$ cat src/rtl/wr_ptr_full.sv
// -----------------------------------------------------------------------------
// wr_ptr_full
//
// Write-side pointer and full-flag logic of an asynchronous FIFO. It keeps the
// binary write pointer and its Gray image, and drives the write address and
// write strobe into the dual-port RAM. It receives the read pointer after that
// pointer has passed through the 2-flop synchronizer into this clock domain.
// From it, the block derives registered full, almost-full and fill-level
// outputs.
//
// Parameters:
//   ADDR_W        RAM address width (depth = 2**ADDR_W, pointers ADDR_W+1 bits).
//                 Must be at least 2.
//   AFULL_THRESH  fill level at or above which walmost_full asserts
//                 (1..2**ADDR_W).
//
// Ports:
//   clk           write-domain clock
//   rst_n         synchronous, active-low reset
//   wr_en         write request from the producer
//   wq2_rptr      Gray read pointer, already synchronized into clk
//   wr_accept     RAM write strobe (combinational: wr_en & ~wfull)
//   waddr         RAM write address (low bits of the binary write pointer)
//   wptr          registered Gray write pointer, sent to the read side
//   wfull         registered full flag
//   walmost_full  registered almost-full flag
//   woverflow     sticky flag, set by a write attempt while full
//                 (present only when WR_OVERFLOW_FLAG_EN is defined)
//   wlevel        registered fill level 0..2**ADDR_W (pessimistic)
//
// Build option: define WR_OVERFLOW_FLAG_EN to add the woverflow output.
// -----------------------------------------------------------------------------
module wr_ptr_full #(
  parameter int ADDR_W       = 3,
  parameter int AFULL_THRESH = 6
) (
  input  logic              clk,
  input  logic              rst_n,
  input  logic              wr_en,
  input  logic [ADDR_W:0]   wq2_rptr,
  output logic              wr_accept,
  output logic [ADDR_W-1:0] waddr,
  output logic [ADDR_W:0]   wptr,
  output logic              wfull,
  output logic              walmost_full,
`ifdef WR_OVERFLOW_FLAG_EN
  output logic              woverflow,
`endif
  output logic [ADDR_W:0]   wlevel
);

  // One extra bit lets the threshold 2**ADDR_W compare without truncation.
  localparam logic [ADDR_W+1:0] AFULL_T = (ADDR_W+2)'(AFULL_THRESH);

  logic [ADDR_W:0] wbin_reg;
  logic [ADDR_W:0] wbin_next;
  logic [ADDR_W:0] wgray_next;
  logic [ADDR_W:0] rbin;
  logic [ADDR_W:0] wlevel_next;
  logic [ADDR_W:0] full_cmp;
  logic            wfull_next;
  logic            walmost_full_next;

  // Writes are blocked during reset, so the RAM is not touched on that edge.
  assign wr_accept = wr_en & ~wfull & rst_n;
  assign waddr     = wbin_reg[ADDR_W-1:0];

  assign wbin_next  = wbin_reg + {{ADDR_W{1'b0}}, wr_accept};
  assign wgray_next = (wbin_next >> 1) ^ wbin_next;

  // Gray-to-binary conversion of the synchronized read pointer. Each binary
  // bit is the XOR of all Gray bits from the MSB down to that bit.
  assign rbin[ADDR_W] = wq2_rptr[ADDR_W];
  generate
    for (genvar gi = ADDR_W - 1; gi >= 0; gi--) begin : g_gray2bin
      assign rbin[gi] = rbin[gi+1] ^ wq2_rptr[gi];
    end
  endgenerate

  // The FIFO is full when the write pointer is exactly one lap (2**ADDR_W)
  // ahead of the read pointer. In Gray code, adding 2**ADDR_W inverts the top
  // two bits and leaves the lower bits unchanged.
  assign full_cmp   = {~wq2_rptr[ADDR_W:ADDR_W-1], wq2_rptr[ADDR_W-2:0]};
  assign wfull_next = (wgray_next == full_cmp);

  // The synchronized read pointer lags the real one. The level computed here
  // can therefore be too high but never too low, which is the safe direction.
  assign wlevel_next       = wbin_next - rbin;
  assign walmost_full_next = ({1'b0, wlevel_next} >= AFULL_T);

  always_ff @(posedge clk) begin
    if (!rst_n) begin
      wbin_reg     <= '0;
      wptr         <= '0;
      wfull        <= 1'b0;
      walmost_full <= 1'b0;
      wlevel       <= '0;
    end else begin
      wbin_reg     <= wbin_next;
      wptr         <= wgray_next;
      wfull        <= wfull_next;
      walmost_full <= walmost_full_next;
      wlevel       <= wlevel_next;
    end
  end

`ifdef WR_OVERFLOW_FLAG_EN
  // Sticky record that a write was dropped. Only reset clears it.
  always_ff @(posedge clk) begin
    if (!rst_n) begin
      woverflow <= 1'b0;
    end else if (wr_en && wfull) begin
      woverflow <= 1'b1;
    end
  end
`endif

endmodule

$ cat config.mk
export PLATFORM = asap7
export DESIGN_NAME = wr_ptr_full
export DESIGN_NICKNAME = d
export VERILOG_FILES = /design/src/rtl/wr_ptr_full.sv
export SDC_FILE = /design/constraint.sdc
export NUM_CORES = 1
export LEC_CHECK = 0
export BUFFER_PORTS_ARGS = -buffer_cell BUFx4_ASAP7_75t_R
export CORE_MARGIN = 0.5
export CORE_UTILIZATION = 40
export CORNER = WC
export CTS_CLUSTER_DIAMETER = 50
export CTS_CLUSTER_SIZE = 40
export DETAILED_ROUTE_END_ITERATION = 12
export PLACE_DENSITY = 0.7
export SLEW_MARGIN = 25
export SYNTH_ARGS = -nofsm -noshare
export SYNTH_HDL_FRONTEND = slang
export SYNTH_SLANG_ARGS = --single-unit
$ cat constraint.sdc
# times in ps, capacitances in fF
create_clock -name clk -period 545 [get_ports clk]
set_clock_uncertainty 20 [all_clocks]
set_input_delay 109 -clock clk [delete_from_list [all_inputs] [get_ports clk]]
set_output_delay 109 -clock clk [all_outputs]
set_load 10 [all_outputs]
Word-level counts from Yosys, hierarchy flattened:

Cells that the tools add are included.

* add/subtract/negate cells: 2
* order comparisons: 1
* equality and inequality tests: 1
* bitwise operators: 8

Operator list (count)
* 4-bit by 1-bit adder with 4-bit output: 1
* 4-bit equality test: 1
* 4-bit by 3-bit >= comparator with 1-bit output, second input constant: 1
* 4-bit subtractor: 1
* 3-bit by 4-bit XOR with 4-bit output: 1
* 1-bit XOR: 3
* 1-bit bitwise AND: 2
* 2-bit NOT: 1
* 1-bit NOT: 1

* flip-flop bits (word level): 14
* input bits: 7
* logic and storage cells: 17

Logic depth before layout (Yosys ltp):

Gate-level depths: netlist of run 1.

* depth after elaboration: 6
* gate-level depth with buffers: 9
* depth with buffers taken out: 9

Least setup slack after synthesis of run 1:

OpenSTA, ideal clock, no wires.

* kind: input to register
* start: input wq2_rptr[3]
* end: register walmost_full
* data arrival time: 473.2 ps
* data required time: 496.3 ps
* path slack: 23.1 ps
* cell stages on the path: 9
* buffers on the path: 0
* cells stage by stage: XNOR2x1 > XNOR2x2 > XNOR2x1 > NOR2x2 > FAx1 > FAx1 > XNOR2x2 > XNOR2x1 > AO22x2

* word-level cells in the longest chain between the ends: 5

RTL lines
* from (decl): line 40 `input logic [ADDR_W:0] wq2_rptr,`
* 1-bit XOR (3 in a row): line 76 `assign rbin[gi] = rbin[gi+1] ^ wq2_rptr[gi];`
* 4-bit subtractor *: line 88 `assign wlevel_next = wbin_next - rbin;`
* 4-bit by 3-bit >= comparator with 1-bit output *: line 89 `assign walmost_full_next = ({1'b0, wlevel_next} >= AFULL_T);`
* to (signal assigned): line 102 `walmost_full <= walmost_full_next;`
* to (decl): line 45 `output logic walmost_full,`

Every way passes the cells marked *; elsewhere a longest branch is shown, timed or not.
A chain may end at the register's enable or synchronous reset.

Worst setup path after layout of run 1:

Ends and elaborated chain as after synthesis.

==> flow_summary.yaml, run 1 <==
setup_path:
  worst_ep_arrival_time_ps: 511
  worstPathRequired_ps: 567
  r2r_start: "wfull$_SDFF_PN0_"
  ff2ff_path_depth: 10
  start_kind: "primary input"
  worst_setup_path_end_kind: "flop"
  r2r_slack_ps: 59
  r2r_end: "walmost_full$_SDFF_PN0_"
  crit_type: "primary input to flop"
  cp_max_fo: 2
hold_path:
  min_path_type: "primary input to flop"
  whs_endpoint: "wbin_reg[0]$_SDFF_PN0_"
  worstHoldStart: "rst_n"
  whs_path_depth: 3
drt:
  wirelength_um: 128
  drc_errors: 0
  firstDrtPassIters: 2
  wire_per_inst_um: 0.921
  ant_nets: 0
  drt_iter0_drc: 4
  vias: 596
  vias_per_cell: 4.29
cells_and_area:
  diodes: 0
  syn_to_final_growth_pct: 38.7
  drive_above_1_share: 0.573
  utilization: 0.577
  nets: 113
sta:
  finalSetupViolations: 0
  timing.slew.headroom: 0.669
  clock.fmax_mhz: 2040
  drv_slew: 0
  min_period_ps: 490
  hold_viol: 0
  fin_crit_sh: 0.898
  worst-slew-pin-transition_ps: 106
  rsz0062_at_grt: "false"
synthesis:
  synth_area_leader_cell: "DFFHQNx1"
  seq_area_frac_synth: 0.377
  netlist.area_leader.share: 0.377
  syn_avg_cell_area_um2: 0.140
  synth_commonest_cells: "INVx1 (15), DFFHQNx1 (13), XNOR2x2 (10), AND2x2 (9), XNOR2x1 (4)"
  async_reset_ff_frac: 0
  synth_cell_type_count: 21
  synthMostInstantiatedCell: "INVx1"
  synth_warnings: 1
  yosys-top-cells-area: "DFFHQNx1 (38%), XNOR2x2 (16%), AND2x2 (7.8%), XNOR2x1 (7.0%), INVx1 (6.5%)"
  synth_seq_cells: 13
  synth_flop_cell: "DFFHQNx1"
  synth_area_um2: 10.0
  synth_nets: 81
  syn_inst: 72
clock_network:
  clock_path_buffers: 2
  htreeDepth: 1
  clkLatencyLatePin_ps: 61
  post-cts-setup-buffer-count: 0
  cts.sinks: 13
  cts_buffers: 3
  clkTransAtPathRegs_ps: 36
  ctsHoldBuffers: 0
  cts_tree: "done"
  clock-root-buffer: "BUFx2"
  cts_repair_resize_count: 0
floorplan:
  die_h_um: 6.01
  dieArea_um2: 36.1
  initial_core_util: 0.416
  num_rows: 18
  io_pins: 21
  core-area_um2: 24.1
  fp.dieW_um: 6.01
power:
  p_leak_nw: 186
  power_uw: 67.3
  peakVddDrop_mv: 1.95
  powerDensity_nw_per_um2: 4830
placed_design:
  gp_congestion: 0.511
  place_hpwl_um: 108
  port_buffers: 20
global_routing:
  grt_max_degree: 13
  grtUsageTotal: 0.0544
  grt_pass1_vias: 640
  gr-total-overflow: 0
  grt_pass1_wl_um: 239
flow_run:
  drv_cap: 0
run_status:
  status: "finished, final reports clean"
cell families (layout without fill, tap and decap cells):
| kind of cell | count (synthesis) | after routing | synth area share |
|---|---|---|---|
| xor+xnor | 16 | 16 | 0.263 |
| fa+ha+maj | 2 | 2 | 0.0406 |
| compound gates | 5 | 5 | 0.0552 |
| flops | 13 | 13 | 0.377 |
| buf+inv | 17 | 48 | 0.0798 |
| simple gates | 19 | 19 | 0.184 |
worst max-delay path, stage by stage:
cell	delay, ps
BUFx4	36
XNOR2x1	41
XNOR2x2	54
XNOR2x1	40
NOR2x2	25
FAx1	43
FAx1	41
XNOR2x2	54
XNOR2x1	33
AO22x2	35
area by class of cell:
cell class,instances,area [µm²]
Fill cell,135,10.2
Multi-Input combinational cell,42,5.45
Sequential cell,13,3.79
Timing Repair Buffer,29,2.70
Tap cell,36,1.05
Inverter,15,0.656
Clock buffer,4,0.292
routing by layer:
metal / track usage / part of all wire / vias up / routed length, µm
M6: 0 / 0 / 0 / 0
M5: 0.0337 / 0.055 / 0 / 7
M2: 0.111 / 0.41 / 292 / 53
M4: 0.0242 / 0.063 / 14 / 8
M7: 0 / 0 / - / 0
M3: 0.101 / 0.45 / 29 / 58
M1: - / - / 261 / -
worst max-delay path by stage:
stage / from / end / depth (start not counted)
after floorplan: wq2_rptr[3] / walmost_full$_SDFF_PN0_ / 9
after global placement: wq2_rptr[3] / walmost_full$_SDFF_PN0_ / 10
after detailed placement: wq2_rptr[3] / walmost_full$_SDFF_PN0_ / 10
after CTS: wq2_rptr[3] / walmost_full$_SDFF_PN0_ / 10
after global routing: wfull$_SDFF_PN0_ / walmost_full$_SDFF_PN0_ / 10
final: wq2_rptr[3] / walmost_full$_SDFF_PN0_ / 10
placed cells by master, fill, tap and decap left out, drive strengths merged, types with 2 or more instances in the layout:
cell type and n:
OA21 2, NOR2 3, AND2 9, DFFHQN 13
BUF 33, XNOR2 14, FA 2, AND3 2
INV 15, XOR2 2
metrics by stage:
stage          instance area (µm²)  TNS (ps)  std cells  hold WS (ps)  setup WS [ps]
2_1_floorplan                 10.0         0         72          93.2           23.1
3_3_place_gp                  13.6     -31.3        135           121          -16.1
3_5_place_dp                  13.6     -33.7        135           123          -17.3
4_1_cts                       13.9         0        139           113           54.7
5_1_grt                       13.9         0        139           112           34.3
6_report                      13.9         0        139           112           55.5
where the power goes:
part           switching, mW  internal [mW]  total, mW
logic                 0.0155         0.0122     0.0278
registers           0.000915         0.0258     0.0267
clock network        0.00697        0.00579     0.0128
Power figures use the tool's default switching activity.
==> run 2: changes to the inputs <==
--- a/config.mk
+++ b/config.mk
@@ -5,14 +5,14 @@
 export SDC_FILE = /design/constraint.sdc
 export NUM_CORES = 1
 export LEC_CHECK = 0
-export BUFFER_PORTS_ARGS = -buffer_cell BUFx4_ASAP7_75t_R
 export CORE_MARGIN = 0.5
 export CORE_UTILIZATION = 40
 export CORNER = WC
 export CTS_CLUSTER_DIAMETER = 50
 export CTS_CLUSTER_SIZE = 40
 export DETAILED_ROUTE_END_ITERATION = 12
-export PLACE_DENSITY = 0.7
+export DONT_BUFFER_PORTS = 1
+export PLACE_DENSITY = 0.63
 export SLEW_MARGIN = 25
 export SYNTH_ARGS = -nofsm -noshare
 export SYNTH_HDL_FRONTEND = slang
==> flow_summary.yaml, run 2 (synthesized netlist as in run 1, its figures left out) <==
run_status:
  status: "finished, final reports clean"
drt:
  vias_per_cell: 4.66
  dr.max_layer_used: "M5"
  ant_nets: 0
  wl_m2_um: 46
  vias: 527
  firstDrtPassIters: 2
  drc_errors: 0
  wirelength_um: 123
  drt_iter0_drc: 6
  dr_wl_m3_um: 53
  wire_per_inst_um: 1.09
  dr_wl_m4_um: 15
floorplan:
  die_h_um: 6.01
  num_rows: 18
  fp.dieW_um: 6.01
  io_pins: 21
  initial_core_util: 0.416
  dieArea_um2: 36.1
  core-area_um2: 24.1
setup_path:
  worst_setup_path_end_kind: "flop"
  ff2ff_path_depth: 8
  r2r_slack_ps: 33
  cp_max_fo: 5
  crit_type: "flop to flop"
  worstPathRequired_ps: 566
  start_kind: "flop"
  worst_ep_arrival_time_ps: 534
  r2r_end: "walmost_full$_SDFF_PN0_"
  r2r_start: "wfull$_SDFF_PN0_"
clock_network:
  clkLatencyLatePin_ps: 60
  cts_buffers: 3
  post-cts-setup-buffer-count: 0
  htreeDepth: 1
  cts_repair_resize_count: 0
  clock-root-buffer: "BUFx2"
  cts.sinks: 13
  cts_tree: "done"
  ctsHoldBuffers: 0
  clkTransAtPathRegs_ps: 36
  clock_path_buffers: 2
cells_and_area:
  final_cell_mix: "INVx1 (15), DFFHQNx1 (13), XNOR2x2 (10)"
  final_common_cell: "INVx1"
  final_cell_count_no_fill: 113
  drive_above_1_share: 0.429
  nets: 87
  syn_to_final_growth_pct: 14.1
  diodes: 0
  fillers: 148
sta:
  tns_ps: 0
  rsz0062_at_grt: "false"
  worst-slew-pin-transition_ps: 161
  finalSetupViolations: 0
  hold_viol: 0
  fin_crit_sh: 0.940
  clock.fmax_mhz: 1950
  timing.slew.headroom: 0.496
  drv_slew: 0
  min_period_ps: 512
power:
  p_leak_nw: 127
  powerDensity_nw_per_um2: 5290
  peakVddDrop_mv: 1.67
placed_design:
  port_buffers: 0
  gp_congestion: 0.496
  place_hpwl_um: 103
  dp_cells: 109
global_routing:
  grtUsageTotal: 0.0478
  grt_max_degree: 14
  grt_pass1_wl_um: 201
  gr-total-overflow: 0
  grt_pass1_vias: 494
hold_path:
  worstHoldStart: "rst_n"
  whs_path_depth: 1
  min_path_type: "primary input to flop"
  whs_endpoint: "wbin_reg[2]$_SDFF_PN0_"
flow_run:
  drv_cap: 0
run 2: cell count changes in the layout (fill, tap and decap cells not counted):
| cell | delta |
|---|---|
| BUFx2 | -6 |
| BUFx4 | -20 |
run 2: worst max-delay path by stage:
| stage | start | to | slack (ps) | cells after the start |
|---|---|---|---|---|
| detailed placement | wq2_rptr[3] | walmost_full$_SDFF_PN0_ | 16 | 9 |
| global route | wfull$_SDFF_PN0_ | walmost_full$_SDFF_PN0_ | 15 | 8 |
| finish | wfull$_SDFF_PN0_ | walmost_full$_SDFF_PN0_ | 33 | 8 |
| CTS | wfull$_SDFF_PN0_ | walmost_full$_SDFF_PN0_ | 33 | 8 |
| global placement | wq2_rptr[3] | walmost_full$_SDFF_PN0_ | 19 | 9 |
| floorplan | wq2_rptr[3] | walmost_full$_SDFF_PN0_ | 23 | 9 |
run 2: worst max-delay path: stages (launching register included):
cell and delay (ps):
DFFHQNx1 99, NAND3x1 50, OR2x2 52, XNOR2x2 64, FAx1 45, FAx1 41
XNOR2x2 54, XNOR2x1 34, AO22x2 35
run 2: layout make-up:
type | instances | area (µm²) | area share
Multi-Input combinational cell | 42 | 5.45 | 0.476
Sequential cell | 13 | 3.79 | 0.331
Tap cell | 36 | 1.05 | 0.0916
Inverter | 15 | 0.656 | 0.0573
Clock buffer | 4 | 0.292 | 0.0254
Timing Repair Buffer | 3 | 0.219 | 0.0191
run 2: through the flow:
step / area [µm²] / power (mW) / utilization / setup WS, ps / hold WS [ps]
floorplan: 10.0 / 0.0484 / - / 23.1 / 93.2
global placement: 11.2 / 0.0489 / 0.463 / 18.6 / 92.7
detailed placement: 11.2 / 0.0490 / 0.463 / 16.2 / 93.1
CTS: 11.5 / 0.0610 / 0.475 / 32.5 / 21.2
global route: 11.5 / 0.0621 / 0.475 / 15.3 / 19.8
finish: 11.5 / 0.0606 / 0.475 / 32.8 / 22.3
run 2: per-layer routing:
layer	track usage	up-vias
M4	0.0327	12
M2	0.0923	274
M1	-	209
M7	0	-
M5	0.0362	0
M6	0	0
M3	0.0798	32
run 2: power breakdown:
| part | leakage, nW | switching [mW] | internal [mW] | total (mW) |
|---|---|---|---|---|
| Combinational | 87.7 | 0.0140 | 0.00716 | 0.0213 |
| Clock | 3.77 | 0.00680 | 0.00579 | 0.0126 |
| Sequential | 35.3 | 0.000900 | 0.0258 | 0.0267 |
==> run 3: changes to the inputs <==
--- a/config.mk
+++ b/config.mk
@@ -12,7 +12,7 @@
 export CTS_CLUSTER_SIZE = 40
 export DETAILED_ROUTE_END_ITERATION = 12
 export DONT_BUFFER_PORTS = 1
-export PLACE_DENSITY = 0.63
+export PLACE_DENSITY_LB_ADDON = 0.25
 export SLEW_MARGIN = 25
 export SYNTH_ARGS = -nofsm -noshare
 export SYNTH_HDL_FRONTEND = slang
==> constraint.sdc (replaced) <==
# times in ps, capacitances in fF
create_clock -name clk -period 545 [get_ports clk]
set_clock_uncertainty 20 [all_clocks]
set_input_delay 27.25 -clock clk [delete_from_list [all_inputs] [get_ports clk]]
set_output_delay 27.25 -clock clk [all_outputs]
set_load 10 [all_outputs]
==> flow_summary.yaml, run 3 (synthesized netlist as in run 1, its figures left out) <==
setup_path:
  cp_max_fo: 5
  ff2ff_path_depth: 8
  worst_ep_arrival_time_ps: 537
  crit_type: "flop to flop"
  r2r_start: "wfull$_SDFF_PN0_"
  worst_setup_path_end_kind: "flop"
  start_kind: "flop"
  r2r_end: "walmost_full$_SDFF_PN0_"
  worstPathRequired_ps: 573
  r2r_slack_ps: 35
floorplan:
  core-area_um2: 24.1
  initial_core_util: 0.416
  fp.dieW_um: 6.01
  die_h_um: 6.01
  num_rows: 18
  io_pins: 21
  dieArea_um2: 36.1
run_status:
  status: "finished, final reports clean"
sta:
  clock.fmax_mhz: 1960
  drv_slew: 0
  timing.slew.headroom: 0.497
  hold_viol: 0
  fin_crit_sh: 0.935
  tns_ps: 0
  worst-slew-pin-transition_ps: 161
  min_period_ps: 510
  finalSetupViolations: 0
  whs_ps: 1.16
  rsz0062_at_grt: "false"
hold_path:
  whs_path_depth: 3
  worstHoldStart: "wq2_rptr[3]"
  min_path_type: "primary input to flop"
  whs_endpoint: "wfull$_SDFF_PN0_"
cells_and_area:
  diodes: 0
  design_area_um2: 12.0
  final_cell_count_no_fill: 119
  drive_above_1_share: 0.470
  final_common_cell: "INVx1"
  syn_to_final_growth_pct: 19.7
  fillers: 143
  nets: 93
  final_cell_mix: "INVx1 (15), DFFHQNx1 (13), BUFx2 (12)"
drt:
  wire_per_inst_um: 1.08
  wirelength_um: 128
  dr_wl_m3_um: 56
  vias: 561
  wl_m2_um: 47
  ant_nets: 0
  drt_iter0_drc: 0
  dr_wl_m4_um: 17
  firstDrtPassIters: 1
  vias_per_cell: 4.71
  drc_errors: 0
clock_network:
  cts_buffers: 3
  cts.sinks: 13
  htreeDepth: 1
  cts_tree: "done"
  clock-root-buffer: "BUFx2"
  post-cts-setup-buffer-count: 0
  clock_path_buffers: 2
  clkTransAtPathRegs_ps: 41
  clkLatencyLatePin_ps: 62
global_routing:
  grt_pass1_vias: 568
  grt_max_degree: 13
  gr-total-overflow: 0
  grtUsageTotal: 0.0491
  grt_pass1_wl_um: 218
placed_design:
  place_hpwl_um: 102
  dp_cells: 109
  gp_congestion: 0.487
  port_buffers: 0
  place_area_um2: 11.2
power:
  peakVddDrop_mv: 1.95
  power_uw: 67.0
  p_leak_nw: 136
  powerDensity_nw_per_um2: 5570
flow_run:
  drv_cap: 0
-- run 3: cell count changes in the layout (fill, tap and decap cells not counted), sizes merged --
| cell | delta |
|---|---|
| BUF | +6 |
-- run 3: worst max-delay path, stage by stage, from the launching register on --
cell and delay (ps):
DFFHQNx1 100, NAND3x1 49, OR2x2 52, XNOR2x2 64
FAx1 45, FAx1 41, XNOR2x2 54, XNOR2x1 34
AO22x2 35
-- run 3: repair_timing --
| action | in CTS | in global routing |
|---|---|---|
| resized for setup | 0 | 0 |
| hold endpoints to repair | 13 | 0 |
| hold buffers | 6 | 0 |
-- run 3: through the flow --
step	util	worst slack [ps]
2_1_floorplan	-	50.7
3_3_place_gp	0.463	35.5
3_5_place_dp	0.463	32.2
4_1_cts	0.498	31.7
5_1_grt	0.498	15.1
6_report	0.498	35.5
-- run 3: area by class of cell --
| class | instances | area (µm²) | area share |
|---|---|---|---|
| inverters | 15 | 0.656 | 0.0545 |
| well taps | 36 | 1.05 | 0.0873 |
| flip-flops and latches | 13 | 3.79 | 0.315 |
| repair buffers | 9 | 0.656 | 0.0545 |
| multi-input cells | 42 | 5.45 | 0.453 |
| clock buffers | 4 | 0.423 | 0.0352 |
-- run 3: per-layer routing --
metal  GRT usage  up-vias  part of all wire
M2        0.0989      297              0.37
M1             -      221                 -
M4        0.0315       10              0.13
M7             0        -                 0
M5        0.0262        0             0.055
M3        0.0881       33              0.44
M6             0        0                 0
-- run 3: how the worst max path moves through the flow --
stage | startpoint | endpoint
global route | wfull$_SDFF_PN0_ | walmost_full$_SDFF_PN0_
finish | wfull$_SDFF_PN0_ | walmost_full$_SDFF_PN0_
global placement | wfull$_SDFF_PN0_ | walmost_full$_SDFF_PN0_
detailed placement | wfull$_SDFF_PN0_ | walmost_full$_SDFF_PN0_
CTS | wfull$_SDFF_PN0_ | walmost_full$_SDFF_PN0_
floorplan | wfull$_SDFF_PN0_ | walmost_full$_SDFF_PN0_
-- run 3: report_power, final --
part           switching (mW)  total [mW]  internal, mW
clock                 0.00752      0.0179        0.0104
combinational          0.0146      0.0224       0.00771
sequential           0.000908      0.0267        0.0257
total                  0.0230      0.0670        0.0438
